The PDK used here is IHP SG13G2 with a modified .lib file: the timing, capacitance and power values were changed, while the .lef, .gds and wire RC files are unchanged. All results below are for the modified .lib, and differ from what the original PDK gives.

`config.mk`:
```
export PLATFORM = ihp-sg13g2
export DESIGN_NAME = fifo_drain_arbiter_flat
export DESIGN_NICKNAME = d
export VERILOG_FILES = /design/src/rtl/fifo_arb_pkg.sv /design/src/rtl/fifo_drain_arbiter_if.sv /design/src/rtl/rr_arbiter.sv /design/src/rtl/fifo_drain_arbiter.sv /design/src/flat_wrapper.sv
export SDC_FILE = /design/constraint.sdc
export NUM_CORES = 1
export LEC_CHECK = 0
export ABC_AREA = 1
export BUFFER_PORTS_ARGS = -buffer_cell sg13g2_buf_4
export CORE_AREA = 35 35 98 101
export CTS_CLUSTER_DIAMETER = 60
export CTS_CLUSTER_SIZE = 8
export DETAILED_ROUTE_END_ITERATION = 10
export DIE_AREA = 0 0 133 136
export LIB_FILES = /design/modified/sg13g2_stdcell_typ_1p20V_25C.lib
export PLACE_DENSITY = 0.65
export SETUP_SLACK_MARGIN = 0.3
export SLEW_MARGIN = 20
export SYNTH_ARGS = -nofsm -noshare
export SYNTH_HDL_FRONTEND = slang
export SYNTH_HIERARCHICAL = 1
export SYNTH_SLANG_ARGS = --single-unit
```
`constraint.sdc`:
```
create_clock -name clk_i -period 0.8 [get_ports clk_i]
set_input_delay 0.12 -clock clk_i [delete_from_list [all_inputs] [get_ports clk_i]]
set_output_delay 0.12 -clock clk_i [all_outputs]
set_load 0.02 [all_outputs]
```
`src/rtl/fifo_arb_pkg.sv`:
```
// rtl/fifo_arb_pkg.sv - shared types and modulo-NQ pointer helper for FIFO drain arbitration
package fifo_arb_pkg;
    localparam int QWID_DEF = 1;

    typedef logic [QWID_DEF-1:0] qid_t;

    // Wrap is explicit so NQ does not have to be a power of two.
    function automatic int qid_next(input int last, input int nq);
        return (last >= nq - 1) ? 0 : last + 1;
    endfunction
endpackage

```
`src/rtl/fifo_drain_arbiter_if.sv`:
```
// rtl/fifo_drain_arbiter_if.sv - FIFO-head inputs, pop strobes and registered output stream
interface fifo_drain_arbiter_if #(
    parameter int WIDTH = 8,
    parameter int NQ    = 2,
    parameter int QWID  = 1
);
    logic                  enable;
    logic [NQ-1:0]         empty;
    logic [NQ*WIDTH-1:0]   fifo_data;
    logic [NQ-1:0]         pop;
    logic                  out_valid;
    logic                  out_ready;
    logic [WIDTH-1:0]      out_data;
    logic [QWID-1:0]       out_qid;
    logic                  drained;

    modport master (
        input  enable, empty, fifo_data, out_ready,
        output pop, out_valid, out_data, out_qid, drained
    );

    modport slave (
        output enable, empty, fifo_data, out_ready,
        input  pop, out_valid, out_data, out_qid, drained
    );
endinterface

```
`src/rtl/rr_arbiter.sv`:
```
// rtl/rr_arbiter.sv - combinational round-robin arbiter, one-hot or zero grant
module rr_arbiter #(
    parameter int NQ   = 2,
    parameter int QWID = $clog2(NQ)
) (
    input  logic [NQ-1:0]   req_i,
    input  logic [QWID-1:0] last_i,
    output logic [NQ-1:0]   grant_o
);
    import fifo_arb_pkg::*;

    logic found;
    int   idx;

    // Scan last+1, last+2, ... and keep only the first requester.
    always_comb begin
        grant_o = '0;
        found   = 1'b0;
        idx     = int'(last_i);
        for (int k = 0; k < NQ; k++) begin
            idx = qid_next(idx, NQ);
            for (int i = 0; i < NQ; i++) begin
                if (!found && req_i[i] && (i == idx)) begin
                    grant_o[i] = 1'b1;
                    found      = 1'b1;
                end
            end
        end
    end
endmodule

```
`src/rtl/fifo_drain_arbiter.sv`:
```
// rtl/fifo_drain_arbiter.sv - drains NQ FIFOs round-robin into one registered ready/valid stream
module fifo_drain_arbiter #(
    parameter int WIDTH = 8,
    parameter int NQ    = 2,
    parameter int QWID  = 1
) (
    input  logic                clk_i,
    input  logic                rst_ni,
    fifo_drain_arbiter_if.master bus
);
    import fifo_arb_pkg::*;

    logic              out_valid_q;
    logic [WIDTH-1:0]  out_data_q;
    logic [QWID-1:0]   out_qid_q;
    logic [QWID-1:0]   last_q;
    logic [NQ-1:0]     req;
    logic [NQ-1:0]     grant;
    logic [NQ-1:0]     pop;
    logic [QWID-1:0]   gnt_idx;
    logic [WIDTH-1:0]  gnt_data;
    logic              accept;
    logic              can_load;
    logic              has_grant;

    assign accept   = bus.out_ready & out_valid_q;
    assign can_load = !out_valid_q | accept;
    assign req      = (bus.enable & can_load) ? ~bus.empty : '0;

    rr_arbiter #(.NQ(NQ), .QWID(QWID)) u_rr (
        .req_i   (req),
        .last_i  (last_q),
        .grant_o (grant)
    );

    // Reset masks the pop strobes combinationally so no FIFO is popped while held in reset.
    assign pop       = rst_ni ? grant : '0;
    assign has_grant = |pop;

    always_comb begin
        gnt_idx  = '0;
        gnt_data = '0;
        for (int i = 0; i < NQ; i++) begin
            if (pop[i]) begin
                gnt_idx  = QWID'(i);
                gnt_data = bus.fifo_data[i*WIDTH +: WIDTH];
            end
        end
    end

    always_ff @(posedge clk_i or negedge rst_ni) begin
        if (!rst_ni) begin
            out_valid_q <= 1'b0;
            out_data_q  <= '0;
            out_qid_q   <= '0;
            last_q      <= QWID'(NQ - 1);
        end else if (has_grant) begin
            out_valid_q <= 1'b1;
            out_data_q  <= gnt_data;
            out_qid_q   <= gnt_idx;
            last_q      <= gnt_idx;
        end else if (accept) begin
            out_valid_q <= 1'b0;
        end
    end

    assign bus.pop       = pop;
    assign bus.out_valid = out_valid_q;
    assign bus.out_data  = out_data_q;
    assign bus.out_qid   = out_qid_q;
    assign bus.drained   = (&bus.empty) & !out_valid_q;

`ifdef FORMAL
    always_comb begin
        assert ($onehot0(pop));
        for (int i = 0; i < NQ; i++) assert (!(pop[i] & bus.empty[i]));
    end

    always @(posedge clk_i) begin
        if (rst_ni && $past(rst_ni) && $past(out_valid_q) && !$past(bus.out_ready)) begin
            assert (out_valid_q && out_data_q == $past(out_data_q) && out_qid_q == $past(out_qid_q));
        end
    end
`endif
endmodule

```
`src/flat_wrapper.sv`:
```
// flat-port wrapper written by rule: the top's interface ports become plain ports
module fifo_drain_arbiter_flat import fifo_arb_pkg::*;
#(
    parameter int WIDTH = 8,
    parameter int NQ    = 2,
    parameter int QWID  = 1
)
  (clk_i, rst_ni, bus_enable, bus_empty, bus_fifo_data, bus_out_ready, bus_pop, bus_out_valid, bus_out_data, bus_out_qid, bus_drained);
  fifo_drain_arbiter_if #(.WIDTH(WIDTH), .NQ(NQ), .QWID(QWID)) bus_i ();
  input  logic clk_i;
  input  logic rst_ni;
  input wire logic [$bits(bus_i.enable)-1:0] bus_enable;
  input wire logic [$bits(bus_i.empty)-1:0] bus_empty;
  input wire logic [$bits(bus_i.fifo_data)-1:0] bus_fifo_data;
  input wire logic [$bits(bus_i.out_ready)-1:0] bus_out_ready;
  output wire logic [$bits(bus_i.pop)-1:0] bus_pop;
  output wire logic [$bits(bus_i.out_valid)-1:0] bus_out_valid;
  output wire logic [$bits(bus_i.out_data)-1:0] bus_out_data;
  output wire logic [$bits(bus_i.out_qid)-1:0] bus_out_qid;
  output wire logic [$bits(bus_i.drained)-1:0] bus_drained;
  assign bus_i.enable = bus_enable;
  assign bus_i.empty = bus_empty;
  assign bus_i.fifo_data = bus_fifo_data;
  assign bus_i.out_ready = bus_out_ready;
  assign bus_pop = bus_i.pop;
  assign bus_out_valid = bus_i.out_valid;
  assign bus_out_data = bus_i.out_data;
  assign bus_out_qid = bus_i.out_qid;
  assign bus_drained = bus_i.drained;
  fifo_drain_arbiter #(.WIDTH(WIDTH), .NQ(NQ), .QWID(QWID)) u_core (.clk_i(clk_i), .rst_ni(rst_ni), .bus(bus_i));
endmodule
```
`ihp-sg13g2_excerpts/config.mk`:
```
# Excerpt of ihp-sg13g2/config.mk
# The design's config.mk overrides what is set with ?=.
export DONT_USE_CELLS += \
sg13g2_lgcp_1 \
sg13g2_sighold \
sg13g2_slgcp_1 \
sg13g2_dfrbp_2
export MIN_ROUTING_LAYER    ?= Metal2
export MAX_ROUTING_LAYER    ?= Metal5
```
`ihp-sg13g2_excerpts/tech.lef`:
```
# Excerpt of ihp-sg13g2/lef/sg13g2_tech.lef
LAYER Metal1
  TYPE ROUTING ;
  DIRECTION HORIZONTAL ;
  PITCH 0.42 ;
  WIDTH 0.16 ;
END Metal1
LAYER Metal2
  TYPE ROUTING ;
  DIRECTION VERTICAL ;
  PITCH 0.48 ;
  WIDTH 0.20 ;
END Metal2
LAYER Metal3
  TYPE ROUTING ;
  DIRECTION HORIZONTAL ;
  PITCH 0.42 ;
  WIDTH 0.20 ;
END Metal3
LAYER Metal4
  TYPE ROUTING ;
  DIRECTION VERTICAL ;
  PITCH 0.48 ;
  WIDTH 0.20 ;
END Metal4
LAYER Metal5
  TYPE ROUTING ;
  DIRECTION HORIZONTAL ;
  PITCH 0.42 ;
  WIDTH 0.20 ;
END Metal5
# Excerpt of ihp-sg13g2/lef/sg13g2_stdcell.lef
SITE CoreSite
  CLASS CORE ;
  SIZE 0.48 BY 3.78 ;
END CoreSite
```
`ihp-sg13g2_excerpts/setRC.tcl`:
```
# Excerpt of ihp-sg13g2/setRC.tcl
# kohm/um and pF/um, for estimates until the routed wires are extracted.
set_layer_rc -layer Metal2 -resistance 2.53519E-03 -capacitance 1.69121E-04
set_layer_rc -layer Metal3 -resistance 1.54329E-03 -capacitance 1.82832E-04
set_layer_rc -layer Metal4 -resistance 6.31424E-04 -capacitance 1.66454E-04
set_layer_rc -layer Metal5 -resistance 6.84051E-04 -capacitance 8.57431E-05
set_wire_rc -signal -resistance 2.07259E-03 -capacitance 1.73072E-04
set_wire_rc -clock -resistance 2.48603E-03 -capacitance 1.44812E-04
```
`ihp-sg13g2_excerpts/modified/cells.lib`:
```
/* Modified .lib (not the original IHP SG13G2 values) */
/* Excerpt of the modified library that the flow read. Cells: for some kinds of gate, the type with
   the most instances after synthesis of the first run. It also covers part of the worst setup path
   after layout of the first run. Delay tables are given for some arcs of that path, cut to the rows
   and columns near its slews and loads. Of an arc's conditions, only those that set its delay on
   the path are kept. The other tables are samples, cut to their first index points. Other cells,
   attributes and tables are omitted. */
/* /design/modified/sg13g2_stdcell_typ_1p20V_25C.lib (modified) */
library (sg13g2_stdcell_typ_1p20V_25C) {
  delay_model : table_lookup;
  capacitive_load_unit (1,pf);
  leakage_power_unit : "1pW";
  time_unit : "1ns";
  voltage_unit : "1V";
  input_threshold_pct_fall : 50;
  input_threshold_pct_rise : 50;
  nom_voltage : 1.2;
  output_threshold_pct_fall : 50;
  output_threshold_pct_rise : 50;
  slew_lower_threshold_pct_fall : 20;
  slew_lower_threshold_pct_rise : 20;
  slew_upper_threshold_pct_fall : 80;
  slew_upper_threshold_pct_rise : 80;
  power_lut_template (POWER_7x7ds1) {
    variable_1 : input_transition_time;
    variable_2 : total_output_net_capacitance;
  }
  lu_table_template (TIMING_DELAY_7x7ds1) {
    variable_1 : input_net_transition;
    variable_2 : total_output_net_capacitance;
  }
  power_lut_template (passive_POWER_7x1ds1) {
    variable_1 : input_transition_time;
  }
  cell (sg13g2_a21oi_2) {
    area : 14.5152;
    cell_leakage_power : 215.209;
    pin (Y) {
      direction : "output";
      function : "!((A1*A2)+B1)";
      timing () {
        related_pin : "B1";
        timing_sense : negative_unate;
        timing_type : combinational;
        when : "(A1 * !A2)";
        cell_rise (TIMING_DELAY_7x7ds1) {
          index_1 ("0.0186, 0.0966");
          index_2 ("0.001, 0.0468, 0.078");
          values ( \
            "0.0245215, 0.108091, 0.163317", \
            "0.0402931, 0.129585, 0.184953" \
          );
        }
      }
      internal_power () {
        related_pin : "B1";
        rise_power (POWER_7x7ds1) {
          index_1 ("0.0186, 0.0966, 0.174");
          index_2 ("0.001, 0.0468");
          values ( \
            "0.00548011, 0.00674084", \
            "0.00546317, 0.00619553", \
            "0.00604172, 0.00589345" \
          );
        }
      }
    }
    pin (A1) {
      direction : "input";
      capacitance : 0.00435978;
    }
    pin (A2) {
      direction : "input";
      capacitance : 0.00456021;
    }
    pin (B1) {
      direction : "input";
      capacitance : 0.00423008;
    }
  }
  cell (sg13g2_buf_8) {
    area : 23.5872;
    cell_leakage_power : 387.906;
    pin (X) {
      direction : "output";
      function : "A";
      timing () {
        related_pin : "A";
        timing_sense : positive_unate;
        timing_type : combinational;
        cell_rise (TIMING_DELAY_7x7ds1) {
          index_1 ("0.0186, 0.0966, 0.174");
          index_2 ("0.001, 0.1872");
          values ( \
            "0.0497247, 0.114553", \
            "0.0833739, 0.149249", \
            "0.105266, 0.172888" \
          );
        }
      }
    }
    pin (A) {
      direction : "input";
      capacitance : 0.00719526;
    }
  }
  cell (sg13g2_dfrbpq_1) {
    area : 48.9888;
    cell_leakage_power : 377.782;
    pin (Q) {
      direction : "output";
      function : "IQ";
    }
    pin (CLK) {
      direction : "input";
      capacitance : 0.00218805;
      internal_power () {
        rise_power (passive_POWER_7x1ds1) {
          index_1 ("0.0186, 0.0966, 0.174");
          values ( \
            "0.0113782, 0.0109803, 0.0110075" \
          );
        }
      }
    }
    pin (D) {
      direction : "input";
      capacitance : 0.0011215;
    }
    pin (RESET_B) {
      direction : "input";
      capacitance : 0.00401846;
    }
    ff (IQ,IQN) {
      clear : "RESET_B'";
      clocked_on : "CLK";
      next_state : "D";
    }
  }
  cell (sg13g2_dfrbpq_2) {
    area : 50.8032;
    pin (Q) {
      direction : "output";
      function : "IQ";
      timing () {
        related_pin : "CLK";
        timing_sense : non_unate;
        timing_type : rising_edge;
        cell_fall (TIMING_DELAY_7x7ds1) {
          index_1 ("0.0186, 0.0966, 0.174");
          index_2 ("0.001, 0.0468");
          values ( \
            "0.101746, 0.139793", \
            "0.124668, 0.162671", \
            "0.14011, 0.17811" \
          );
        }
      }
    }
    pin (CLK) {
      direction : "input";
      capacitance : 0.00219546;
    }
    pin (D) {
      direction : "input";
      capacitance : 0.00112439;
    }
    pin (RESET_B) {
      direction : "input";
      capacitance : 0.00405327;
    }
    ff (IQ,IQN) {
      clear : "RESET_B'";
      clocked_on : "CLK";
      next_state : "D";
    }
  }
  cell (sg13g2_inv_1) {
    area : 5.4432;
    cell_leakage_power : 45.9923;
    pin (Y) {
      direction : "output";
      function : "!(A)";
    }
    pin (A) {
      direction : "input";
      capacitance : 0.0026954;
    }
  }
  cell (sg13g2_inv_2) {
    area : 7.2576;
    pin (Y) {
      direction : "output";
      function : "!(A)";
      timing () {
        related_pin : "A";
        timing_sense : negative_unate;
        timing_type : combinational;
        cell_rise (TIMING_DELAY_7x7ds1) {
          index_1 ("0.0186, 0.0966, 0.174");
          index_2 ("0.001, 0.0468, 0.078");
          values ( \
            "0.0101926, 0.0480522, 0.0727029", \
            "0.0191882, 0.0722281, 0.0978673", \
            "0.0235561, 0.0912598, 0.119976" \
          );
        }
      }
    }
    pin (A) {
      direction : "input";
      capacitance : 0.00533439;
    }
  }
  cell (sg13g2_nand2_2) {
    area : 10.8864;
    cell_leakage_power : 91.5391;
    pin (Y) {
      direction : "output";
      function : "!(A*B)";
      timing () {
        related_pin : "A";
        timing_sense : negative_unate;
        timing_type : combinational;
        cell_fall (TIMING_DELAY_7x7ds1) {
          index_1 ("0.0186, 0.0966");
          index_2 ("0.001, 0.0468");
          values ( \
            "0.0180433, 0.0835165", \
            "0.0316317, 0.110425" \
          );
        }
      }
      internal_power () {
        related_pin : "B";
        rise_power (POWER_7x7ds1) {
          index_1 ("0.0186, 0.0966");
          index_2 ("0.001, 0.0468");
          values ( \
            "0.00544939, 0.00592043", \
            "0.00505174, 0.00553258" \
          );
        }
      }
    }
    pin (A) {
      direction : "input";
      capacitance : 0.00469696;
    }
    pin (B) {
      direction : "input";
      capacitance : 0.00479903;
    }
  }
  cell (sg13g2_nor2b_1) {
    area : 9.072;
    cell_leakage_power : 121.14;
    pin (Y) {
      direction : "output";
      function : "!(A+!B_N)";
      timing () {
        related_pin : "A";
        timing_sense : negative_unate;
        timing_type : combinational;
        cell_rise (TIMING_DELAY_7x7ds1) {
          index_1 ("0.0186, 0.0966");
          index_2 ("0.001, 0.0234, 0.039");
          values ( \
            "0.0268447, 0.127747, 0.196275", \
            "0.0442731, 0.154554, 0.223169" \
          );
        }
      }
    }
    pin (A) {
      direction : "input";
      capacitance : 0.00254343;
    }
    pin (B_N) {
      direction : "input";
      capacitance : 0.00197136;
    }
  }
  cell (sg13g2_o21ai_1) {
    area : 9.072;
    cell_leakage_power : 93.7136;
    pin (Y) {
      direction : "output";
      function : "!((A1+A2)*B1)";
      timing () {
        related_pin : "A1";
        timing_sense : negative_unate;
        timing_type : combinational;
        cell_rise (TIMING_DELAY_7x7ds1) {
          index_1 ("0.0186, 0.0966");
          index_2 ("0.001, 0.0234, 0.039");
          values ( \
            "0.0367628, 0.122995, 0.182041", \
            "0.0524416, 0.140818, 0.20002" \
          );
        }
      }
    }
    pin (A1) {
      direction : "input";
      capacitance : 0.00276467;
    }
    pin (A2) {
      direction : "input";
      capacitance : 0.00273929;
    }
    pin (B1) {
      direction : "input";
      capacitance : 0.0026319;
    }
  }
}
```
The following results are with the modified .lib, not the original.
# The excerpt's cells in the synthesized netlist of the first run
[synth_cell_usage]
columns = ["cell_type", "count", "total_area_um2"]
rows = [
  ["dfrbpq_1", 11, 538.9],
  ["a21oi_2", 10, 145.2],
  ["nand2_2", 10, 108.9],
  ["inv_1", 9, 49.0],
  ["nor2b_1", 8, 72.6],
  ["buf_8", 1, 23.6],
  ["o21ai_1", 1, 9.1],
  ["inv_2", 1, 7.3],
  ["types not in the excerpt (8)", 17, 141.5],
  ["all cells", 68, 1095.9],
]

# Cell delays on the worst setup path of the routed design of the first run
# With extracted wires. A load is pins plus wire; the timer also models wire resistance, so a delay can differ from the table's value at that load.
[layout_path_start]
path_kind = "register -> output"
launch_clock_arrival_ns = 0.1403
[layout_path_arcs]
columns = ["cell_type", "pins", "edge_in_out", "input_wire_delay_ns", "input_slew_ns", "fanout", "output_load_pF", "arc_delay_ns", "t_out_ns"]
rows = [
  ["dfrbpq_2", "CLK->Q", "rise->fall", 0.0000, 0.0505, 2, 0.0063, 0.1155, 0.2558],
  ["nand2b_1", "B->Y", "fall->rise", 0.0000, 0.0148, 3, 0.0090, 0.0310, 0.2868],
  ["nand3_1", "A->Y", "rise->fall", 0.0001, 0.0313, 1, 0.0032, 0.0401, 0.3269],
  ["inv_1", "A->Y", "fall->rise", 0.0000, 0.0340, 2, 0.0110, 0.0314, 0.3583],
  ["inv_2", "A->Y", "rise->fall", 0.0001, 0.0305, 1, 0.0046, 0.0140, 0.3724],
  ["a21oi_2", "B1->Y", "fall->rise", 0.0000, 0.0087, 2, 0.0094, 0.0377, 0.4101],
  ["nand2_2", "A->Y", "rise->fall", 0.0000, 0.0382, 2, 0.0186, 0.0478, 0.4579],
  ["inv_2", "A->Y", "fall->rise", 0.0003, 0.0440, 1, 0.0082, 0.0198, 0.4780],
  ["buf_8", "A->X", "rise->rise", 0.0001, 0.0158, 1, 0.0235, 0.0562, 0.5343],
]
[layout_capture]
arrival_ns = 0.5348
required_ns = 0.6800
slack_ns = 0.1452

The following results are with the modified .lib, not the original.
==> flow_summary.ini, run 1 <==
[outcome]
status = finished clean

[timing]
whs_ns = 0.0870
fin_ws_ns = 0.145
post-route-period-util_pct = 81.8
maxSlewHeadroom_pct = 94.9
drv_fanout = 0
tns_ns = 0
rsz0062_at_grt = yes
final-hold-violation-count = 0
worst_pin_slew_ns = 0.129
slew_viol_final = 0
min_period_ns = 0.655
clock_skew_ns = 0.00170
setup_viol = 0
fmax_mhz = 1530

[pwr]
p_comb_share_pct = 33.5
p_per_area_nw_per_um2 = 983
p_clk_share_pct = 13.4
intPower_mw = 1.48
leakagePower_nw = 87.6
switching_power_mw = 0.345
total_power_mw = 1.82
p_sw_share_pct = 18.9
worst_ir_drop_vdd_v = 0.00883
p_seq_share_pct = 53.2

[clock_tree]
cts_made_buffers = 3
cts.clk_slew.worst_paths_ns = 0.05
htree_levels = 1
tritoncts = built
clock_sinks = 11
clk_latency_ns = 0.14
hold_buffers = 0
root_buffer = buf_2
cts_buffer_depth = 2

[global_routing]
grt_pass1_wl_um = 4670
grt_pass1_vias = 658
grt_usage_pct = 2.51
grt_start_max_net_pins = 9
overflow = 0
antenna_found_initial = 0

[detailed_routing]
num_vias = 582
metal2_length_um = 1720
metal3_length_um = 1610
metal4_length_um = 34
viasPerCell = 4.85
drtIter0Drc = 4
antenna_left = 0
wire_per_inst_um = 28.0
drt-total-wl_um = 3360
drc = 0
dr.pass1.iters = 4

[finish]
nFillCells = 236
area_growth_pct = 69.4
multi_input_area_um2 = 492
n_antenna_cell = 0
seqCellArea_um2 = 543
postLayoutCoreUtil_pct = 48.8
drive_above_1_share_pct = 65.0
nets = 143

[floorplanning]
die_y_um = 136
tapcell.inserted = 0
die_w_um = 133
die-area_um2 = 18100
pin_count = 35
start_util_pct = 28.8
rows = 16
core_area_um2 = 3800

[placement]
io_buffer_count = 34
routabilityCongestion = 0.508
pre_cts_slack_ns = 0.0919
dpl.hpwl_um = 2760

[yosys]
yosys.area.top_type = dfrbpq_1
ys_ff_latch = 11
netlist.area_leader.share_pct = 49.2
synth_area_leaders = dfrbpq_1, a21oi_2, nand2_2
synth_cell_types = 16
yosysWarnings = 5
syn_area_um2 = 1100
syn_area_per_cell_um2 = 16.1
synth_nets = 90
synth_cells = 68
seq_area_frac_synth_pct = 49.2

[setup_path]
required_ns = 0.68
ff2ff_setup_slack_ns = 0.15
worstPathMaxFanout = 3
critPathArrivalTime_ns = 0.53
path_class = reg2out
reg2reg_depth = 9
setup.worst_path.start_class = register
cp-end-kind = output port

[hold_path]
hold_depth = 3
worstHoldPathType = in2reg

[run]
maxCapViolCount = 0
[per-layer routing]
layer | GRT usage (%) | vias up | part of all wire [%]
Metal1 | - | 324 | -
Metal2 | 5.73 | 248 | 51
Metal3 | 4.44 | 10 | 48
Metal4 | 0 | 0 | 1.0
Metal5 | 0 | - | 0
[cell usage after synthesis]
| cell | instances |
|---|---|
| a21oi_1 | 1 |
| nand2b_1 | 1 |
| buf_8 | 1 |
| nand2_2 | 10 |
| a21o_1 | 1 |
| nand2_1 | 9 |
| nand3_1 | 2 |
| dfrbpq_1 | 11 |
| nor3_1 | 1 |
| inv_1 | 9 |
| nor2_2 | 1 |
| nor2b_1 | 8 |
| buf_1 | 1 |
| o21ai_1 | 1 |
| inv_2 | 1 |
| a21oi_2 | 10 |
[timing repair]
action | in CTS | in global routing
setup endpoints to repair | 13 | 17
gates resized for setup | 10 | 14
pin swaps | 6 | 5
setup buffers | 9 | 2
[path summary, 6_finish.rpt]
| check | from | end |
|---|---|---|
| min in group asynchronous | rst_ni | u_core/bus.out_data[4] |
| max in group asynchronous | rst_ni | u_core/bus.out_data[3] |
| worst min register to register | u_core/bus.out_data[3] | u_core/bus.out_data[3] |
| worst max-delay path | u_core/bus.out_valid | bus_pop[0] |
| worst min-delay path | bus_fifo_data[4] | u_core/bus.out_data[4] |
| worst max register to register | u_core/bus.out_valid | u_core/bus.out_data[6] |
[per-stage QoR]
step,std cells,cell area (um^2)
after floorplan,68,1120
after global placement,105,1600
after detailed placement,105,1600
after CTS,118,1760
after global routing,120,1860
final,120,1860
[power by group through the flow]
stage	Sequential, mW	Clock (mW)	Combinational (mW)
finish	0.969	0.244	0.610
global route	0.979	0.265	0.655
CTS	0.968	0.249	0.582
detailed placement	0.979	0	0.540
global placement	0.979	0	0.536
floorplan	1.03	0	0.175
[logic make-up (layout without fill, tap and decap cells)]
logic type	after synthesis	in the layout	synth area share (%)
buf+inv	12	64	7.95
compound gates	13	13	16.1
simple gates	32	32	26.8
flops	11	11	49.2
[layout by cell type, fill, tap and decap left out, drive strengths merged]
master / Yosys / routed
a21oi: 11 / 11
nor2b: 8 / 8
nand2: 19 / 19
dfrbpq: 11 / 11
nand3: 2 / 2
buf: 2 / 54
o21ai: 1 / 1
a21o: 1 / 1
nor3: 1 / 1
nor2: 1 / 1
inv: 10 / 10
nand2b: 1 / 1
[critical path, stage by stage, from the launching register on]
cell and delay [ns]:
dfrbpq_2 0.12, nand2b_1 0.03, nand3_1 0.04, inv_1 0.03, inv_2 0.01, a21oi_2 0.04, nand2_2 0.05, inv_2 0.02
buf_8 0.06
[state kept, by name, indices dropped and copies added (netlist names)]
signal                flops
u_core/bus.out_data       8
u_core/bus.out_qid        1
u_core/bus.out_valid      1
u_core/last_q             1
[layout make-up]
cell class | count | share of cell area, %
multi-input combinational | 45 | 26.5
timing repair buffer | 50 | 39.0
inverter | 10 | 3.32
clock buffer | 4 | 1.96
sequential | 11 | 29.2
Note: power is estimated with default switching activity, not from simulation.
==> inputs of run 2 (changes only) <==
- ABC_AREA: 1 -> 0
- PLACE_DENSITY: 0.65 -> 0.63
The following results are with the modified .lib, not the original.
==> flow_summary.ini, run 2 <==
[finish]
largest_register_ffs = 8
area_growth_pct = 74.5
fin_area_um2 = 1800
n_antenna_cell = 0
nets = 149
final_common_cell = buf_4
final_cell_mix = buf_4, buf_1, buf_2, inv_1, dfrbpq_1
drive_above_1_share_pct = 46.8

[outcome]
status = finished clean

[detailed_routing]
dr.pass1.iters = 4
top_layer_used = Metal4
drt-total-wl_um = 3610
metal4_length_um = 30
drtIter0Drc = 25
antenna_left = 0
wire_per_inst_um = 28.7
metal3_length_um = 1580
metal2_length_um = 2000
num_vias = 644
viasPerCell = 5.11
drc = 0

[yosys]
synth_nets = 88
synth_cell_types = 14
synth_area_leaders = dfrbpq_1, a221oi_1, nor2b_1
synth_cells = 66
netlist.area_leader.share_pct = 52.3
syn_area_per_cell_um2 = 15.6
synth_top_cells_by_count = inv_1, dfrbpq_1, nor2_1
yosysWarnings = 5
syn_area_um2 = 1030
ys_ff_latch = 11
synth_most_common_cell = inv_1
yosys.area.top_type = dfrbpq_1
seq_area_frac_synth_pct = 52.3
ys.flop_type = dfrbpq_1

[clock_tree]
cts_made_buffers = 3
cts.clk_slew.worst_paths_ns = 0.05
root_buffer = buf_2
clk_latency_ns = 0.14
clock_sinks = 11
tritoncts = built
htree_levels = 1
cts_buffer_depth = 2
hold_buffers = 0

[pwr]
worst_ir_drop_vdd_v = 0.00322
leakagePower_nw = 89.7
p_per_area_nw_per_um2 = 991
total_power_mw = 1.78

[floorplanning]
core_area_um2 = 3800
die_y_um = 136
rows = 16
die_w_um = 133
tapcell.inserted = 0
pin_count = 35
start_util_pct = 27.1
die-area_um2 = 18100

[setup_path]
cpPeakStageDelay_ns = 0.12
cp_common_cell = buf_1
slowest_stage = dfrbpq_2
path_class = reg2reg
required_ns = 0.88
worstPathMaxFanout = 2
cp-end-kind = register
worstPathCellList = nand2b_1 -> buf_2 -> buf_1 -> buf_1 -> buf_1 -> buf_1 -> buf_1 -> buf_1 -> buf_1 -> nand2_1
setup.worst_path.start_class = register
critPathArrivalTime_ns = 0.77

[timing]
final-hold-violation-count = 0
drv_fanout = 0
rsz0062_at_grt = yes
maxSlewHeadroom_pct = 94.7
min_period_ns = 0.692
fmax_mhz = 1450
worst_pin_slew_ns = 0.132
setup_viol = 0
tns_ns = 0
post-route-period-util_pct = 86.5
clock_skew_ns = 0.00376
slew_viol_final = 0

[global_routing]
grt_usage_pct = 2.80
antenna_found_initial = 0
grt_start_max_net_pins = 9
grt_pass1_wl_um = 5280
overflow = 0
grt_pass1_vias = 680

[hold_path]
worstHoldPathType = in2reg

[placement]
dpl_cell_area_um2 = 1540
routabilityCongestion = 0.535
io_buffer_count = 34
dpl.hpwl_um = 2940

[run]
maxCapViolCount = 0
## run 2: critical path, delay by kind of cell, from the launching register on
| family | cells | cell delay, ns |
|---|---|---|
| buffers and inverters | 8 | 0.43 |
| flip-flops | 1 | 0.12 |
| AND/OR/NAND/NOR | 2 | 0.07 |
## run 2: layer usage
layer | vias to the layer above | track usage [%]
Metal5 | - | 0
Metal4 | 0 | 0
Metal3 | 8 | 4.26
Metal2 | 294 | 7.30
Metal1 | 342 | -
## run 2: layout make-up
class	instances	area [um^2]
multi-input combinational	40	414
inverter	12	68.9
fill	237	2000
sequential	11	541
timing repair buffer	59	738
clock buffer	4	36.3
## run 2: kinds of logic after synthesis
kind of cell,synth area share [%]
and+or+nand+nor,21.8
buffers and inverters,10.7
AOI/OAI and AO/OA,15.1
DFF,52.3
## run 2: repair_timing
action                                 in CTS  in global routing
setup endpoints to repair                  13                 18
pin swaps                                   7                  9
setup buffers                              17                  2
resized for setup                          16                  5
endpoints found under the hold margin       0                  0
## run 2: worst paths after layout
| kind | startpoint | end | slack, ns | cells after the start |
|---|---|---|---|---|
| setup / recovery | u_core/bus.out_valid | u_core/bus.out_valid | 0.11 | 10 |
| hold / removal | bus_fifo_data[8] | u_core/bus.out_data[0] | 0.10 | 3 |
| setup reg to reg | u_core/bus.out_valid | u_core/bus.out_valid | 0.11 | 10 |
| hold reg to reg | u_core/bus.out_data[7] | u_core/bus.out_data[7] | 0.18 | 2 |
| max in group asynchronous | rst_ni | u_core/bus.out_data[1] | 0.51 | 2 |
| min in group asynchronous | rst_ni | u_core/bus.out_qid | 0.26 | 2 |
## run 2: through the flow
stage / cells / setup slack [ns] / hold WS (ns) / util [%]
finish: 126 / 0.108 / 0.101 / 47.3
CTS: 124 / 0.128 / 0.0962 / 46.3
floorplan: 66 / 0.192 / 0.156 / -
detailed placement: 103 / 0.0732 / 0.166 / 40.4
global route: 126 / 0.0536 / 0.102 / 47.3
global placement: 103 / 0.0943 / 0.167 / 40.4
## run 2: power by group
group	internal (mW)	switching (mW)	total, mW
Combinational	0.393	0.199	0.593
Sequential	0.905	0.0367	0.941
Clock	0.144	0.104	0.248
==> inputs of run 3 (changes only) <==
- PLACE_DENSITY: 0.63 -> 0.61
- SETUP_SLACK_MARGIN: 0.3 -> not set
- SYNTH_HIERARCHICAL: 1 -> not set
The following results are with the modified .lib, not the original.
==> flow_summary.ini, run 3 <==
[outcome]
status = finished clean

[floorplanning]
pin_count = 35
die_y_um = 136
core_area_um2 = 3800
die-area_um2 = 18100
tapcell.inserted = 0
rows = 16
die_w_um = 133
start_util_pct = 24.9

[yosys]
seq_area_frac_synth_pct = 56.9
ys_ff_latch = 11
synth_nets = 78
yosysWarnings = 1
yosys.area_share.simple_pct = 17.6
synth_area_leaders = dfrbpq_1, o21ai_1, a22oi_1
synth_mux_area_share_pct = 0
ys.flop_type = dfrbpq_1
synth_compound_area_share_pct = 21.2
yosys.area.top_type = dfrbpq_1
syn_area_per_cell_um2 = 16.9
synth_cells = 56
synth_top_cells_by_count = dfrbpq_1, o21ai_1, nand2_1
synth_comb_area_leader = compound AO/OA/AOI/OAI gates
synth-xor-area-share_pct = 0
netlist.area_leader.share_pct = 56.9
syn_area_um2 = 947
synth_cell_types = 14

[detailed_routing]
drt-total-wl_um = 3070
metal3_length_um = 1590
metal2_length_um = 1480
dr.pass1.iters = 3
wire_per_inst_um = 32.0
antenna_left = 0
metal4_length_um = 0
viasPerCell = 5.55
num_vias = 533
drc = 0
drtIter0Drc = 8

[finish]
drive_above_1_share_pct = 42.7
largest_register_ffs = 8
postLayoutCoreUtil_pct = 39.0
area_growth_pct = 56.7
finalNonFillerCells = 96
nets = 119
fin_area_um2 = 1480
final_common_cell = buf_4
n_antenna_cell = 0
final_cell_mix = buf_4, o21ai_1, dfrbpq_1, nand2_1, a22oi_1

[setup_path]
ff2ff_setup_slack_ns = 0.26
setup.worst_path.start_class = register
path_class = reg2out
r2r-end = u_core.bus.out_data[2]
r2r-start = u_core.bus.out_valid
cp-end-kind = output port
critPathArrivalTime_ns = 0.57
worstPathMaxFanout = 6
required_ns = 0.68
reg2reg_depth = 4

[pwr]
total_power_mw = 1.67
p_comb_share_pct = 28.2
worst_ir_drop_vdd_v = 0.0101
p_sw_share_pct = 19.3
p_clk_share_pct = 14.6
p_per_area_nw_per_um2 = 1130
p_seq_share_pct = 57.2
switching_power_mw = 0.323
intPower_mw = 1.35
leakagePower_nw = 101

[timing]
setup_viol = 0
maxSlewHeadroom_pct = 93.8
final-hold-violation-count = 0
tns_ns = 0
rsz0062_at_grt = no
min_period_ns = 0.689
fin_ws_ns = 0.111
post-route-period-util_pct = 86.2
slew_viol_final = 0
whs_ns = 0.106
worst_pin_slew_ns = 0.157
clock_skew_ns = 0.00198
drv_fanout = 0
fmax_mhz = 1450

[run]
maxCapViolCount = 0

[placement]
io_buffer_count = 34
pre_cts_slack_ns = 0.153
dp_cells = 92
routabilityCongestion = 0.533
dpl_cell_area_um2 = 1450
dpl.hpwl_um = 2700

[global_routing]
overflow = 0
grt_pass1_wl_um = 4350
antenna_found_initial = 0
grt_usage_pct = 2.34
grt_start_max_net_pins = 9
grt_pass1_vias = 597

[clock_tree]
cts_buffer_depth = 2
cts.clk_slew.worst_paths_ns = 0.05
tritoncts = built
htree_levels = 1
ctsResizeCount = 0
clock_sinks = 11
clk_latency_ns = 0.14
root_buffer = buf_2
cts_setup_buffers = 0
hold_buffers = 0
cts_made_buffers = 3

[hold_path]
hold_depth = 3
whs_endpoint = u_core.bus.out_valid
worstHoldPathType = in2reg
worstHoldStart = bus_enable
-- run 3: changes by cell type after synthesis, sizes merged, moves of 5 or more --
cell / previous run / this run
inv: 12 / 2
o21ai: 1 / 11
a221oi: 8 / 0
a22oi: 0 / 8
nor2: 11 / 3
nor2b: 9 / 3
nand2: 5 / 10
-- run 3: layout make-up --
type	instances	area (um^2)
Timing Repair Buffer	39	530
Sequential cell	11	539
Fill cell	238	2320
Clock buffer	4	36.3
Inverter	2	10.9
Multi-Input combinational cell	40	368
-- run 3: power groups by stage --
stage	logic, mW	clock network (mW)	registers [mW]
6_report	0.473	0.244	0.958
5_1_grt	0.513	0.268	0.965
4_1_cts	0.485	0.253	0.959
3_5_place_dp	0.483	0	0.970
3_3_place_gp	0.481	0	0.965
2_1_floorplan	0.115	0	1.02
-- run 3: worst max-delay path by stage --
| stage | cells past startpoint | start | endpoint |
|---|---|---|---|
| 5_1_grt | 4 | u_core.bus.out_valid | bus_pop[0] |
| 3_3_place_gp | 5 | bus_out_ready | bus_pop[0] |
| 3_5_place_dp | 5 | bus_out_ready | u_core.bus.out_data[2] |
| 4_1_cts | 4 | u_core.bus.out_valid | bus_pop[0] |
| 2_1_floorplan | 5 | bus_out_ready | bus_pop[1] |
| 6_report | 4 | u_core.bus.out_valid | bus_pop[0] |
-- run 3: worst max-delay path, cell delays in order, from the launching register on --
cell      delay [ns]
dfrbpq_1        0.12
nand2b_2        0.03
nand3_1         0.11
nor2b_1         0.08
buf_4           0.10
-- run 3: layer usage --
layer / vias to the layer above / global-route usage, %
Metal1: 285 / -
Metal4: 0 / 0
Metal2: 246 / 4.97
Metal5: - / 0
Metal3: 2 / 4.42
-- run 3: cells by family (layout without fill, tap and decap cells) --
group / Yosys count / count (layout)
buf+inv: 5 / 45
flops: 11 / 11
compound gates: 20 / 20
simple gates: 20 / 20
